[src/rtl/vga_scan_driver_if.sv]
// vga_scan_driver_if: pixel-source bus between the scan driver and GUI pixel sources
//   row/col   : current scan address (v_count/h_count), driven by the scan side
//   enable    : one-clock pixel tick, driven by the scan side
//   visible   : address lies inside the visible area, driven by the scan side
//   pixel_rgb : combinational colour answer from the pixel sources
interface vga_scan_driver_if;
   logic [9:0] row;
   logic [9:0] col;
   logic       enable;
   logic       visible;
   logic [2:0] pixel_rgb;
   modport master (output row, col, enable, visible, input pixel_rgb);
   modport slave (input row, col, enable, visible, output pixel_rgb);
endinterface

[src/rtl/vga_scan_driver.sv]
// vga_scan_driver: VGA timing generator that scans pixel sources and registers colour/sync
//   clock      : system clock, rising edge
//   reset      : asynchronous active-low reset
//   pix        : pixel-source bus (master side)
//   frame_tick : one-clock pulse per frame after the last visible pixel
//   vga_rgb    : registered colour {R,G,B}, blanked outside the visible area
//   hsync      : horizontal sync, active low, delayed one pixel with vga_rgb
//   vsync      : vertical sync, active low, delayed one pixel with vga_rgb
module vga_scan_driver #(
   parameter int H_VISIBLE     = 640,
   parameter int H_FRONT       = 16,
   parameter int H_SYNC        = 96,
   parameter int H_BACK        = 48,
   parameter int V_VISIBLE     = 480,
   parameter int V_FRONT       = 10,
   parameter int V_SYNC        = 2,
   parameter int V_BACK        = 33,
   parameter int CLOCK_DIVIDER = 2
) (
   input  logic               clock,
   input  logic               reset,
   vga_scan_driver_if.master  pix,
   output logic               frame_tick,
   output logic [2:0]         vga_rgb,
   output logic               hsync,
   output logic               vsync
);
   localparam int DW = CLOCK_DIVIDER > 1 ? $clog2(CLOCK_DIVIDER) : 1;
   localparam logic [DW-1:0] DIV_LAST = DW'(CLOCK_DIVIDER - 1);
   localparam logic [9:0] H_LAST   = 10'(H_VISIBLE + H_FRONT + H_SYNC + H_BACK - 1);
   localparam logic [9:0] V_LAST   = 10'(V_VISIBLE + V_FRONT + V_SYNC + V_BACK - 1);
   localparam logic [9:0] H_VIS    = 10'(H_VISIBLE);
   localparam logic [9:0] V_VIS    = 10'(V_VISIBLE);
   localparam logic [9:0] V_VIS_LAST = 10'(V_VISIBLE - 1);
   localparam logic [9:0] HS_START = 10'(H_VISIBLE + H_FRONT);
   localparam logic [9:0] HS_END   = 10'(H_VISIBLE + H_FRONT + H_SYNC - 1);
   localparam logic [9:0] VS_START = 10'(V_VISIBLE + V_FRONT);
   localparam logic [9:0] VS_END   = 10'(V_VISIBLE + V_FRONT + V_SYNC - 1);

   logic [DW-1:0] div_count;
   logic [9:0]    h_count;
   logic [9:0]    v_count;
   logic          tick;
   logic          div_last;
   logic          h_last;
   logic          v_last;
   logic          visible;

   assign div_last    = div_count == DIV_LAST;
   assign h_last      = h_count == H_LAST;
   assign v_last      = v_count == V_LAST;
   assign visible     = (h_count < H_VIS) && (v_count < V_VIS);
   assign pix.row     = v_count;
   assign pix.col     = h_count;
   assign pix.enable  = tick;
   assign pix.visible = visible;

   always_ff @(posedge clock or negedge reset)
      if (!reset) begin
         div_count  <= '0;
         h_count    <= '0;
         v_count    <= '0;
         tick       <= 1'b0;
         frame_tick <= 1'b0;
         vga_rgb    <= '0;
         hsync      <= 1'b1;
         vsync      <= 1'b1;
      end else begin
         div_count  <= div_last ? '0 : div_count + 1'b1;
         tick       <= div_last;
         frame_tick <= tick && h_last && v_count == V_VIS_LAST;
         // Colour and sync are sampled from the current address, so they
         // appear one pixel later, all mutually aligned.
         if (tick) begin
            h_count <= h_last ? '0 : h_count + 10'd1;
            if (h_last)
               v_count <= v_last ? '0 : v_count + 10'd1;
            vga_rgb <= visible ? pix.pixel_rgb : 3'b000;
            hsync   <= !(h_count >= HS_START && h_count <= HS_END);
            vsync   <= !(v_count >= VS_START && v_count <= VS_END);
         end
      end
endmodule

[src/flat_wrapper.sv]
// flat-port wrapper written by rule: the top's interface ports become plain ports
module vga_scan_driver_flat 
#(
   parameter int H_VISIBLE     = 640,
   parameter int H_FRONT       = 16,
   parameter int H_SYNC        = 96,
   parameter int H_BACK        = 48,
   parameter int V_VISIBLE     = 480,
   parameter int V_FRONT       = 10,
   parameter int V_SYNC        = 2,
   parameter int V_BACK        = 33,
   parameter int CLOCK_DIVIDER = 2
)
  (clock, reset, frame_tick, vga_rgb, hsync, vsync, pix_row, pix_col, pix_enable, pix_visible, pix_pixel_rgb);
  vga_scan_driver_if pix_i ();
  input  logic clock;
  input  logic reset;
  output logic frame_tick;
  output logic [2:0] vga_rgb;
  output logic hsync;
  output logic vsync;
  output wire logic [$bits(pix_i.row)-1:0] pix_row;
  output wire logic [$bits(pix_i.col)-1:0] pix_col;
  output wire logic [$bits(pix_i.enable)-1:0] pix_enable;
  output wire logic [$bits(pix_i.visible)-1:0] pix_visible;
  input wire logic [$bits(pix_i.pixel_rgb)-1:0] pix_pixel_rgb;
  assign pix_row = pix_i.row;
  assign pix_col = pix_i.col;
  assign pix_enable = pix_i.enable;
  assign pix_visible = pix_i.visible;
  assign pix_i.pixel_rgb = pix_pixel_rgb;
  vga_scan_driver #(.H_VISIBLE(H_VISIBLE), .H_FRONT(H_FRONT), .H_SYNC(H_SYNC), .H_BACK(H_BACK), .V_VISIBLE(V_VISIBLE), .V_FRONT(V_FRONT), .V_SYNC(V_SYNC), .V_BACK(V_BACK), .CLOCK_DIVIDER(CLOCK_DIVIDER)) u_core (.clock(clock), .reset(reset), .pix(pix_i), .frame_tick(frame_tick), .vga_rgb(vga_rgb), .hsync(hsync), .vsync(vsync));
endmodule
[config.mk]
export PLATFORM = asap7
export DESIGN_NAME = vga_scan_driver_flat
export DESIGN_NICKNAME = d
export VERILOG_FILES = /design/src/rtl/vga_scan_driver_if.sv /design/src/rtl/vga_scan_driver.sv /design/src/flat_wrapper.sv
export SDC_FILE = /design/constraint.sdc
export NUM_CORES = 1
export LEC_CHECK = 0
export ABC_AREA = 1
export ABC_CLOCK_PERIOD_IN_PS = 565
export BUFFER_PORTS_ARGS = -buffer_cell BUFx2_ASAP7_75t_R
export CAP_MARGIN = 20
export CORE_MARGIN = 2
export CORE_UTILIZATION = 25
export CORNER = TC
export CTS_CLUSTER_DIAMETER = 25
export CTS_CLUSTER_SIZE = 10
export DETAILED_ROUTE_END_ITERATION = 8
export PLACE_DENSITY = 0.45
export SLEW_MARGIN = 15
export SYNTH_ARGS = -nofsm -noshare
export SYNTH_HDL_FRONTEND = slang
export SYNTH_SLANG_ARGS = --single-unit
[constraint.sdc]
# times in ps, capacitances in fF
create_clock -name clock -period 565 [get_ports clock]
set_clock_uncertainty 5 [all_clocks]
set_input_delay 0 -clock clock [delete_from_list [all_inputs] [get_ports clock]]
set_output_delay 0 -clock clock [all_outputs]
set_load 10 [all_outputs]
# Word level (Yosys, flattened, before mapping)
# Index checks and enable logic that the tools add are counted.
# word_totals
register_bits	28
wordCells	32
input_bits	5
output_inout_bits	28
# classes
n_eq_ne	3
n_lt_le_gt_ge	6
reduce_logical	8
n_addsub	3
n_mux	4
# ops
cell	count
$add A10 B1 Y10 const B	2
$eq A10 B10 Y1 const B	2
$mux W10	2
$eq A10 B9 Y1 const B	1
$ge A10 B10 Y1 const B	1
$ge A10 B9 Y1 const B	1
$le A10 B10 Y1 const B	1
$le A10 B9 Y1 const B	1
$lt A10 B10 Y1 const B	1
$lt A10 B9 Y1 const B	1
$logic_and A1 B1 Y1	5
$mux W3	1
$logic_not A1 Y1	2
$reduce_and A2 Y1	1
$add A1 B1 Y1 const B	1
$mux W1	1

# Depth between registers and ports, before layout
# Gate-level depths: netlist (run 1).
# logic_depth
word_depth	3
depth_mapped	8

# Worst setup path before layout (run 1)
# Ideal clock, no wire load.
# synth_timing
path_type	reg2reg
startpoint	register u_core.h_count[6] (netlist: u_core.pix.col[6])
endpoint	register u_core.h_count[9] (netlist: u_core.pix.col[9])
t_arrival_ps	228.3
stages_incl_launch_ff	6
setup_ps	21.5
slack_ps	310.1
cell_sequence	DFFASRHQNx1 > INVx2 > NAND3x1 > NOR3x1 > XOR2x2 > NOR2x1
# synth_via
elab_chain_cells	2
# synth_rtl
item	line	rtl
from (decl)	vga_scan_driver.sv:41	logic [9:0] h_count;
from (signal assigned)	vga_scan_driver.sv:75	h_count <= h_last ? '0 : h_count + 10'd1;
$add A10 B1 Y10 or $eq A10 B10 Y1 (tied branches)	vga_scan_driver.sv:75, vga_scan_driver.sv:50	
$mux W10 *	vga_scan_driver.sv:75	
# Mark *: on every way between the ends. The rest lies on a longest branch, timed or not.
# A chain may end at the register's enable or synchronous reset.

# Worst setup path in the final report (run 1)
# layout_timing
startpoint	register u_core.tick (netlist: u_core.pix.enable)
endpoint	register u_core.v_count[9] (netlist: u_core.pix.row[9])
# layout_via
elab_chain_cells	1
# layout_rtl
item	line	rtl
from (decl)	vga_scan_driver.sv:43	logic tick;
from (signal assigned)	vga_scan_driver.sv:70	tick <= div_last;
$reduce_and A2 Y1 (no source line)	-	
to (signal assigned)	vga_scan_driver.sv:77	v_count <= v_last ? '0 : v_count + 10'd1;
to (decl)	vga_scan_driver.sv:42	logic [9:0] v_count;
# No other way between the ends.

==> metrics.md, run 1 <==
| Metric | Value |
|---|---|
| Status | complete, no violations |
| Fraction of registers with async set/reset | 100% |
| Die Span X | between 10 and 15 microns |
| Fin crit share | 58.6% |
| Final Setup Violations | 0 |
| Vias in the first global route | about 1600 |
| Crit end category | flop |
| Worst skew pair latency | 54 ps |
| FF+latch area | between 10 and 15 sq um |
| Drt total wl | 522 microns |
| # fillers | 536 |
| NumNets Final | between 200 and 300 |
| WP buf/inv | 1 |
| Cell variety after synth | 33 |
| RSZ-0062 raised after global routing | no |
| Total CTS buffers | 3 |
| Largest net degree at the start of global routing | 29 |
| Total Routing Usage GR | between 3 and 4% |
| Setup_tns | 0 ps |
| Worst vdd ir | about 670 uV |
| Max-cap viol count | 0 |
| Fmax | about 3000 MHz |
| CTS root buf | BUFx2 |
| WL M4 | between 20 and 25 microns |
| GP Congestion | around 0.53 |
| First-pass GRT wire length | ~860 microns |
| Cell Rows | 37 |
| Reg2Reg Depth | 6 |
| PwrDens | slightly above 2000 nW/um^2 |
| Setup CP Type | flop to flop |
| Cell family with most CP delay | simple AND/OR/NAND/NOR gates |
| CP peak stage delay | about 130 ps |
| Main synth FF type | DFFASRHQNx1 |
| Relative slew slack | 53.5% |
| Area of the multi-input gates | roughly 13 sq um |
| Sequential fraction of the synthesis area | roughly two fifths |
| Worst hold path class | primary input to asynchronous set/reset pin |
| Slew at the pin with the worst max-slew slack | 149 ps |
| H-tree levels | 1 |
| Final instance count without filler cells | about 330 |
| Congestion Overflow GR | 0 |
| Synth-to-layout area growth | 23.9% |
| Critical Path Fanout Max | 13 |
| Routed vias/inst | approximately 5.1 |
| Crit path arrival time | around 360 ps |
| Routed wire per std cell | about 1.6 microns |
| Avg Synthesized Cell Area | about 0.15 sq um |
| Critical Path, Cell by Cell | NOR2x1 > NAND3x2 > NOR2x2 > INVx6 > OAI21x1 > NAND2x2 |
| Max clock buf depth | 2 |
| Max Used Layer | M5 |
| Share of cells above drive strength 1 | a little under two fifths |
| Crit path launch type | flop |
| Most common cell after layout, fill and taps aside | BUFx2 |
| Final core utilization | 32.2% |
| Final hold violation count | 0 |
| Cts repair resizes | 0 |
| WL M3 | roughly 250 microns |
| # diodes | 0 |
| Yosys reg bits | 28 |
| Post-synthesis instance area | ~27 sq um |
| Leak Pwr | 25.5 nW |
| Drt first pass iters | 2 |
| Yosys warnings | 1 |
| Buffers on Ports | 32 |
| Clock slew seen by the registers of the worst setup and hold paths | roughly 53 ps |
| M2 WL | between 200 and 250 microns |
| WP depth | 6 |
| CP max-delay cell | DFFASRHQNx1 |
| Die footprint | between 200 and 250 sq um |
| Required @ worst endpoint | around 600 ps |
| Setup ws final | 234 ps |
| Final min period | ~330 ps |
| Hpwl dp | just over 400 microns |
| Final Slew Violations | 0 |
| Via Count | around 1700 |
| Post-route ant nets | 0 |
| Dpl cells | about 310 |
| DRT iter0 DRCs | 21 |
| Most frequent cells in the layout | 47 x BUFx2, 28 x DFFASRHQNx1, 28 x TIEHIx1, 24 x NOR2x1, 22 x INVx1 |
| Cells after Synth | ~180 |
| Initial Util | 26.0% |
| Die height | 14.3 microns |
| Core Box Area | between 100 and 150 sq um |
| Num Clock Sinks | 28 |
| CTS tree | built |
| DRC | 0 |
| Top Ports | 33 |
| Dpl ws | between 200 and 250 ps |
==> report_power, final <==
group          switching (mW)  total (mW)  internal (mW)
Clock                  0.0189      0.0252        0.00634
Combinational         0.00469     0.00639        0.00168
Sequential          0.0000903      0.0365         0.0364
==> logic make-up after synthesis <==
| family | after synthesis | synth area share [%] |
|---|---|---|
| xor gates and xnor gates | 13 | 7.95 |
| other | 1 | 0.164 |
| and+or+nand+nor | 76 | 32.1 |
| AOI/OAI and AO/OA | 24 | 10.7 |
| buffers and inverters | 41 | 9.26 |
| DFF | 28 | 39.9 |
==> cells in the mapped netlist, types with 3 or more instances <==
library cell | count | area share [%]
NOR3x1 | 5 | 3.0
NAND2x2 | 6 | 3.3
INVx1 | 22 | 3.6
NAND3x1 | 5 | 3.0
INVx2 | 11 | 2.4
NAND2x1 | 19 | 6.2
OAI22x1 | 3 | 1.6
DFFASRHQNx1 | 28 | 40
XOR2x2 | 10 | 6.0
AOI21x1 | 3 | 1.3
OR3x1 | 4 | 1.3
AND2x2 | 4 | 1.3
NOR2x1 | 24 | 7.9
OA21x2 | 3 | 1.2
NOR2x2 | 3 | 1.6
OAI21x1 | 11 | 4.8
==> layout make-up <==
class | instances | area share (%)
timing repair buffer | 44 | 9.73
multi-input combinational | 113 | 40.9
inverter | 37 | 6.02
tie | 28 | 3.72
sequential | 28 | 32.2
clock buffer | 3 | 0.663
tap | 74 | 6.55
clock inverter | 1 | 0.221
==> worst paths after layout <==
kind | from | endpoint | slack [ps]
setup / recovery | u_core.pix.enable | u_core.pix.row[9] | 234
hold / removal | reset | u_core.pix.row[7] | 2
setup reg to reg | u_core.pix.enable | u_core.pix.row[9] | 234
hold reg to reg | u_core.div_count | u_core.div_count | 41
max in group asynchronous | reset | u_core.hsync | 490
min in group clock | pix_pixel_rgb[2] | u_core.vga_rgb[2] | 3
==> worst reg2reg max path, stage by stage (launching register included) <==
cell and delay, ps:
DFFASRHQNx1 130, NOR2x1 55, NAND3x2 38, NOR2x2 33, INVx6 25, OAI21x1 17, NAND2x2 12
==> per-layer routing <==
layer  GRT usage [%]  vias to the layer above
M7                 0                        -
M6                 0                        0
M5              1.03                        0
M4             0.871                       19
M3              6.13                       45
M2              7.54                      939
M1                 -                      663
==> stage by stage <==
stage,power [mW],instance area (sq um),hold slack [ps]
2_1_floorplan,0.0412,27.8,-31.7
3_3_place_gp,0.0434,31.8,22.6
3_5_place_dp,0.0434,31.8,22.1
4_1_cts,0.0695,33.0,0.181
5_1_grt,0.0715,33.0,1.20
6_report,0.0681,33.0,1.74
==> registers in the layout, summed over array words and instances, names as in the netlist <==
signal             flops
u_core.div_count       1
u_core.frame_tick      1
u_core.hsync           1
u_core.pix.col        10
u_core.pix.enable      1
u_core.pix.row        10
u_core.vga_rgb         3
u_core.vsync           1
==> timing repair <==
action,in CTS,in global routing
endpoints found under the hold margin,31,0
setup buffers,0,0
hold buffers,12,0
No activity file was read; power rests on OpenSTA's default activity.
==> inputs of run 2 (changes only) <==
--- a/config.mk
+++ b/config.mk
@@ -6,7 +6,7 @@
 export NUM_CORES = 1
 export LEC_CHECK = 0
 export ABC_AREA = 1
-export ABC_CLOCK_PERIOD_IN_PS = 565
+export ABC_CLOCK_PERIOD_IN_PS = 330
 export BUFFER_PORTS_ARGS = -buffer_cell BUFx2_ASAP7_75t_R
 export CAP_MARGIN = 20
 export CORE_MARGIN = 2
==> constraint.sdc (replaced) <==
# times in ps, capacitances in fF
create_clock -name clock -period 330 [get_ports clock]
set_clock_uncertainty 5 [all_clocks]
set_input_delay 0 -clock clock [delete_from_list [all_inputs] [get_ports clock]]
set_output_delay 0 -clock clock [all_outputs]
set_load 10 [all_outputs]
==> run 2 against run 1 <==
Net effect:
- setup slack worse by 210 ps
- clock power is 55% higher
- design area hardly changed
- wire length is 3.3% higher
- largest cell class unchanged
- cell count stayed put
- register-to-register slack worse by 160 ps
- global-route usage is 0.091 points higher
- flip-flop and latch count stayed put
==> metrics.md, run 2 (synthesized netlist as in run 1, its figures left out) <==
| Metric | Value |
|---|---|
| PwrDens | 3410 nW/um^2 (was 2070 nW/um^2) |
| Core Box Area | 102 sq um (unchanged) |
| Initial Util | 26.0% (unchanged) |
| Congestion Overflow GR | 0 (unchanged) |
| Cell Rows | 37 (unchanged) |
| Crit path launch type | flop (unchanged) |
| Final min period | approximately 310 ps |
| Via Count | 1683 (was 1666) |
| Max-cap viol count | 0 (unchanged) |
| Register-to-register setup slack | 70 ps (was 234 ps) |
| H-tree levels | 1 (unchanged) |
| Crit path from | u_core.pix.row[7] (was u_core.pix.enable) |
| R2r startpoint | u_core.pix.col[0] (was u_core.pix.enable) |
| Vias in the first global route | 1656 (was 1638) |
| Critical Path Fanout Max | 5 (was 13) |
| Final instance count without filler cells | 328 (unchanged) |
| Worst hold path class | primary input to asynchronous set/reset pin (unchanged) |
| Die height | 14.3 microns (unchanged) |
| Drt first pass iters | 2 (unchanged) |
| Leak Pwr | 25.6 nW (was 25.5 nW) |
| CTS tree | built (unchanged) |
| Max clock buf depth | 2 (unchanged) |
| Reg-to-reg endpoint | u_core.pix.row[7] (was u_core.pix.row[9]) |
| Drt total wl | 539 microns (was 522 microns) |
| WP buf/inv | 3 (was 1) |
| Largest net degree at the start of global routing | 29 (unchanged) |
| Most frequent cells in the layout | 47 x BUFx2, 28 x DFFASRHQNx1, 28 x TIEHIx1, 24 x NOR2x1, 22 x INVx1 (unchanged) |
| DRC | 0 (unchanged) |
| NumNets Final | 261 (was 260) |
| Setup_tns | 0 ps (unchanged) |
| # fillers | 532 (was 536) |
| Share of cells above drive strength 1 | 37.0% (unchanged) |
| Final Slew Violations | 0 (unchanged) |
| Top Ports | 33 (unchanged) |
| # diodes | 0 (unchanged) |
| CTS root buf | BUFx2 (unchanged) |
| Required @ worst endpoint | 325 ps (was 597 ps) |
| Total Routing Usage GR | 3.29% (was 3.20%) |
| Clock slew seen by the registers of the worst setup and hold paths | 46 ps (was 53 ps) |
| Fmax | about 3200 MHz |
| Final hold violation count | 0 (unchanged) |
| Cell family with most CP delay | flip-flops (was simple AND/OR/NAND/NOR gates) |
| Die Span X | 14.3 microns (unchanged) |
| Post-CTS Setup Bufs | 0 (unchanged) |
| Routed vias/inst | 5.13 (was 5.08) |
| Hpwl dp | 433 microns (was 414 microns) |
| Routed wire per std cell | 1.64 microns (was 1.59 microns) |
| Crit end category | output pin (was flop) |
| Relative slew slack | 58.0% (was 53.5%) |
| Critical Path, Cell by Cell | INVx2 > NAND2x1 > OR3x1 > NAND3x1 > INVx1 > BUFx2 (was NOR2x1 > NAND3x2 > NOR2x2 > INVx6 > OAI21x1 > NAND2x2) |
| Worst vdd ir | 1130 uV (was 671 uV) |
| First-pass GRT wire length | 873 microns (was 859 microns) |
| CP peak stage delay | 89 ps (was 130 ps) |
| WP depth | 6 (unchanged) |
| Num Clock Sinks | 28 (unchanged) |
| RSZ-0062 raised after global routing | no (unchanged) |
| Critical Path End | pix_visible (was u_core.pix.row[9]) |
| Status | complete, no violations (unchanged) |
| Most common cell after layout, fill and taps aside | BUFx2 (unchanged) |
| Reg2Reg Depth | 6 (unchanged) |
| Crit path arrival time | 305 ps (was 363 ps) |
| Setup CP Type | flop to output pin (was flop to flop) |
| Total CTS buffers | 3 (unchanged) |
| Die footprint | 205 sq um (unchanged) |
| Synth-to-layout area growth | 23.9% (about the same) |
| Worst skew pair latency | 52 ps (was 54 ps) |
| DRT iter0 DRCs | 59 (was 21) |
| Post-route ant nets | 0 (unchanged) |
| Slew at the pin with the worst max-slew slack | 134 ps (was 149 ps) |
| Cts repair resizes | 0 (unchanged) |
| CP max-delay cell | DFFASRHQNx1 (unchanged) |
| Final hold slack | 2.88 ps (was 1.74 ps) |
| Fin crit share | between 90% and 100% |
| GP Congestion | 0.537 (was 0.529) |
| Dpl cells | 313 (was 312) |
| Buffers on Ports | 32 (unchanged) |
| Final Setup Violations | 0 (unchanged) |
[run 2: cell types whose count changed in the layout (fill, tap and decap cells not counted), sizes merged]
cell	previous run	this run
INV	38	37
BUF	47	48
[run 2: per-stage QoR]
step                      utilization, %  area (sq um)  power [mW]  setup WS, ps
after CTS                           32.2          33.0       0.115          13.6
final                               32.2          33.0       0.112          20.3
after floorplan                        -          27.8      0.0705          75.1
after global routing                32.2          33.0       0.118          5.64
after detailed placement            31.1          31.9      0.0742          74.1
after global placement              31.1          31.9      0.0742          71.7
[run 2: repair_timing]
action	CTS	global route
hold buffers	12	0
endpoints found under the setup margin	0	0
hold endpoints to repair	31	0
[run 2: final cells by class]
cell class,count,area (sq um),area share [%]
Multi-Input combinational cell,113,13.5,40.9
Sequential cell,28,10.6,32.2
Timing Repair Buffer,45,3.30,9.99
Tap cell,74,2.16,6.54
Inverter,37,1.98,6.01
Tie cell,28,1.22,3.71
Clock buffer,3,0.219,0.663
[run 2: report_power, final]
| part | leakage, nW | internal [mW] | total [mW] | switching (mW) |
|---|---|---|---|---|
| combinational | 21.0 | 0.00288 | 0.0109 | 0.00804 |
| clock | 0.205 | 0.00959 | 0.0391 | 0.0295 |
| sequential | 4.40 | 0.0623 | 0.0625 | 0.000144 |
[run 2: layer usage]
metal  global-route usage, %  vias up  wire [microns]
M7                         0        -               0
M6                         0        0               0
M5                      1.20        0              18
M4                     0.947       21              24
M3                      6.61       48             269
M2                      7.22      950             228
M1                         -      664               -
[run 2: how the worst min path moves through the flow]
stage                                start                 to  cells past startpoint
after floorplan                      reset       u_core.hsync                      0
after global placement    pix_pixel_rgb[1]  u_core.vga_rgb[1]                      3
after detailed placement  pix_pixel_rgb[1]  u_core.vga_rgb[1]                      3
after CTS                 pix_pixel_rgb[0]  u_core.vga_rgb[0]                      6
after global routing      pix_pixel_rgb[0]  u_core.vga_rgb[0]                      6
final                                reset  u_core.pix.row[2]                      4
[run 2: tightest hold or removal path, delay by kind of cell]
kind / cells / cell delay [ps]
buf+inv: 4 / 103
==> inputs of run 3 (changes only) <==
--- a/config.mk
+++ b/config.mk
@@ -7,7 +7,7 @@
 export LEC_CHECK = 0
 export ABC_AREA = 1
 export ABC_CLOCK_PERIOD_IN_PS = 330
-export BUFFER_PORTS_ARGS = -buffer_cell BUFx2_ASAP7_75t_R
+export BUFFER_PORTS_ARGS = -buffer_cell BUFx4_ASAP7_75t_R
 export CAP_MARGIN = 20
 export CORE_MARGIN = 2
 export CORE_UTILIZATION = 25
==> run 3 against run 2 <==
Net effect:
- flip-flop and latch count stayed put
- clock power is 2% lower
- die area stayed put
- global-route usage is 0.098 points lower
- highest routed layer unchanged
- critical endpoint unchanged
==> metrics.md, run 3 (synthesized netlist as in run 1, its figures left out) <==
| Metric | Value |
|---|---|
| Final core utilization | 33.1% (was 32.2%) |
| CP max-delay cell | DFFASRHQNx1 (unchanged) |
| Cts repair resizes | 0 (unchanged) |
| H-tree levels | 1 (unchanged) |
| # diodes | 0 (unchanged) |
| Clock slew seen by the registers of the worst setup and hold paths | 46 ps (about the same) |
| Final min period | 311 ps (was 310 ps) |
| Largest net degree at the start of global routing | 29 (unchanged) |
| Routed vias/inst | 5.04 (was 5.13) |
| Final Setup Violations | 0 (unchanged) |
| Slew at the pin with the worst max-slew slack | 135 ps (was 134 ps) |
| Die footprint | 205 sq um (unchanged) |
| Most frequent cells in the layout | 32 x BUFx4, 28 x DFFASRHQNx1, 28 x TIEHIx1, 24 x NOR2x1, 22 x INVx1 (was 47 x BUFx2, 28 x DFFASRHQNx1, 28 x TIEHIx1, 24 x NOR2x1, 22 x INVx1) |
| Share of cells above drive strength 1 | 37.0% (unchanged) |
| Critical Path Fanout Max | 5 (unchanged) |
| Worst hold path class | primary input to asynchronous set/reset pin (unchanged) |
| Routed wire per std cell | 1.62 microns (was 1.64 microns) |
| Relative slew slack | 58.0% (about the same) |
| Drt first pass iters | 2 (unchanged) |
| Crit path launch type | flop (unchanged) |
| Cell Rows | 37 (unchanged) |
| Core Box Area | 102 sq um (unchanged) |
| Final hold violation count | 0 (unchanged) |
| Post-CTS Setup Bufs | 0 (unchanged) |
| Most common cell after layout, fill and taps aside | BUFx4 (was BUFx2) |
| RSZ-0062 raised after global routing | no (unchanged) |
| DRC | 0 (unchanged) |
| Max clock buf depth | 2 (unchanged) |
| Crit end category | output pin (unchanged) |
| Die Span X | 14.3 microns (unchanged) |
| Synth-to-layout area growth | 27.5% (was 23.9%) |
| Fin crit share | 94.3% (was 93.8%) |
| Hpwl dp | 432 microns (was 433 microns) |
| Top Ports | 33 (unchanged) |
| CTS root buf | BUFx2 (unchanged) |
| Critical Path, Cell by Cell | INVx2 > NAND2x1 > OR3x1 > NAND3x1 > INVx1 > BUFx4 (was INVx2 > NAND2x1 > OR3x1 > NAND3x1 > INVx1 > BUFx2) |
| Cell family with most CP delay | flip-flops (unchanged) |
| Setup_tns | 0 ps (unchanged) |
| Leak Pwr | 28.5 nW (was 25.6 nW) |
| Num Clock Sinks | 28 (unchanged) |
| Vias in the first global route | 1601 (was 1656) |
| Fmax | 3220 MHz (was 3230 MHz) |
| Required @ worst endpoint | 325 ps (about the same) |
| Setup CP Type | flop to output pin (unchanged) |
| First-pass GRT wire length | 851 microns (was 873 microns) |
| PwrDens | 3320 nW/um^2 (was 3410 nW/um^2) |
| GP Congestion | 0.551 (was 0.537) |
| Post-Place Cell Area | 32.8 sq um (was 31.9 sq um) |
| Worst vdd ir | 1110 uV (was 1130 uV) |
| Drt total wl | 532 microns (was 539 microns) |
| Total Routing Usage GR | 3.19% (was 3.29%) |
| Final Slew Violations | 0 (unchanged) |
| Max-cap viol count | 0 (unchanged) |
| Total CTS buffers | 3 (unchanged) |
| Buffers on Ports | 32 (unchanged) |
| Status | complete, no violations (unchanged) |
| Via Count | 1654 (was 1683) |
| # fillers | 532 (unchanged) |
| DRT iter0 DRCs | 38 (was 59) |
| NumNets Final | 261 (unchanged) |
| Congestion Overflow GR | 0 (unchanged) |
| CP peak stage delay | 90 ps (was 89 ps) |
| Crit path arrival time | 306 ps (was 305 ps) |
| Die height | 14.3 microns (unchanged) |
| WP buf/inv | 3 (unchanged) |
| CTS tree | built (unchanged) |
| Initial Util | 26.0% (unchanged) |
| Post-route ant nets | 0 (unchanged) |
| Design Area, Final | 33.9 sq um (was 33.0 sq um) |
| Worst skew pair latency | 51 ps (was 52 ps) |
| CTS Hold Buffers Added | 12 (unchanged) |
## run 3: cell type report
class,count,area [sq um],area share (%)
inverter,37,1.98,5.85
multi-input combinational,113,13.5,39.8
tie,28,1.22,3.61
sequential,28,10.6,31.3
tap,74,2.16,6.36
clock buffer,3,0.219,0.645
timing repair buffer,45,4.23,12.5
## run 3: worst register-to-register path: cells and delay by family (launching register included)
| family | cells | stage delay, ps |
|---|---|---|
| simple gates | 5 | 122 |
| flops | 1 | 94 |
| compound gates | 1 | 22 |
## run 3: power breakdown
part | total (mW) | switching (mW) | internal (mW)
sequential | 0.0625 | 0.000146 | 0.0624
combinational | 0.0118 | 0.00807 | 0.00371
clock | 0.0382 | 0.0287 | 0.00958
total | 0.113 | 0.0369 | 0.0757
## run 3: through the flow
| step | std cells | worst slack (ps) | hold slack (ps) | total power, mW |
|---|---|---|---|---|
| 2_1_floorplan | 210 | 75.1 | -31.7 | 0.0705 |
| 3_5_place_dp | 313 | 72.5 | 12.1 | 0.0751 |
| 5_1_grt | 328 | 4.04 | 12.5 | 0.118 |
| 3_3_place_gp | 313 | 69.9 | 12.7 | 0.0751 |
| 4_1_cts | 328 | 13.9 | 9.77 | 0.115 |
| 6_report | 328 | 19.0 | 10.9 | 0.113 |
## run 3: per-layer routing
| metal | wire length, microns | share of wire [%] | track usage [%] | vias up |
|---|---|---|---|---|
| M3 | 250 | 47 | 6.12 | 46 |
| M2 | 231 | 43 | 7.26 | 925 |
| M6 | 0 | 0 | 0 | 0 |
| M1 | - | - | - | 664 |
| M5 | 17 | 3.2 | 1.18 | 0 |
| M7 | 0 | 0 | 0 | - |
| M4 | 31 | 5.8 | 1.00 | 19 |
## run 3: worst paths after layout
path	slack, ps	from	cells past startpoint	to
min in group clock	14	pix_pixel_rgb[1]	6	u_core.vga_rgb[1]
max in group asynchronous	241	reset	4	u_core.hsync
min reg2reg	40	u_core.div_count	0	u_core.div_count
max	19	u_core.pix.row[7]	6	pix_visible
max reg2reg	68	u_core.pix.col[0]	6	u_core.pix.row[7]
min	11	reset	4	u_core.pix.row[2]
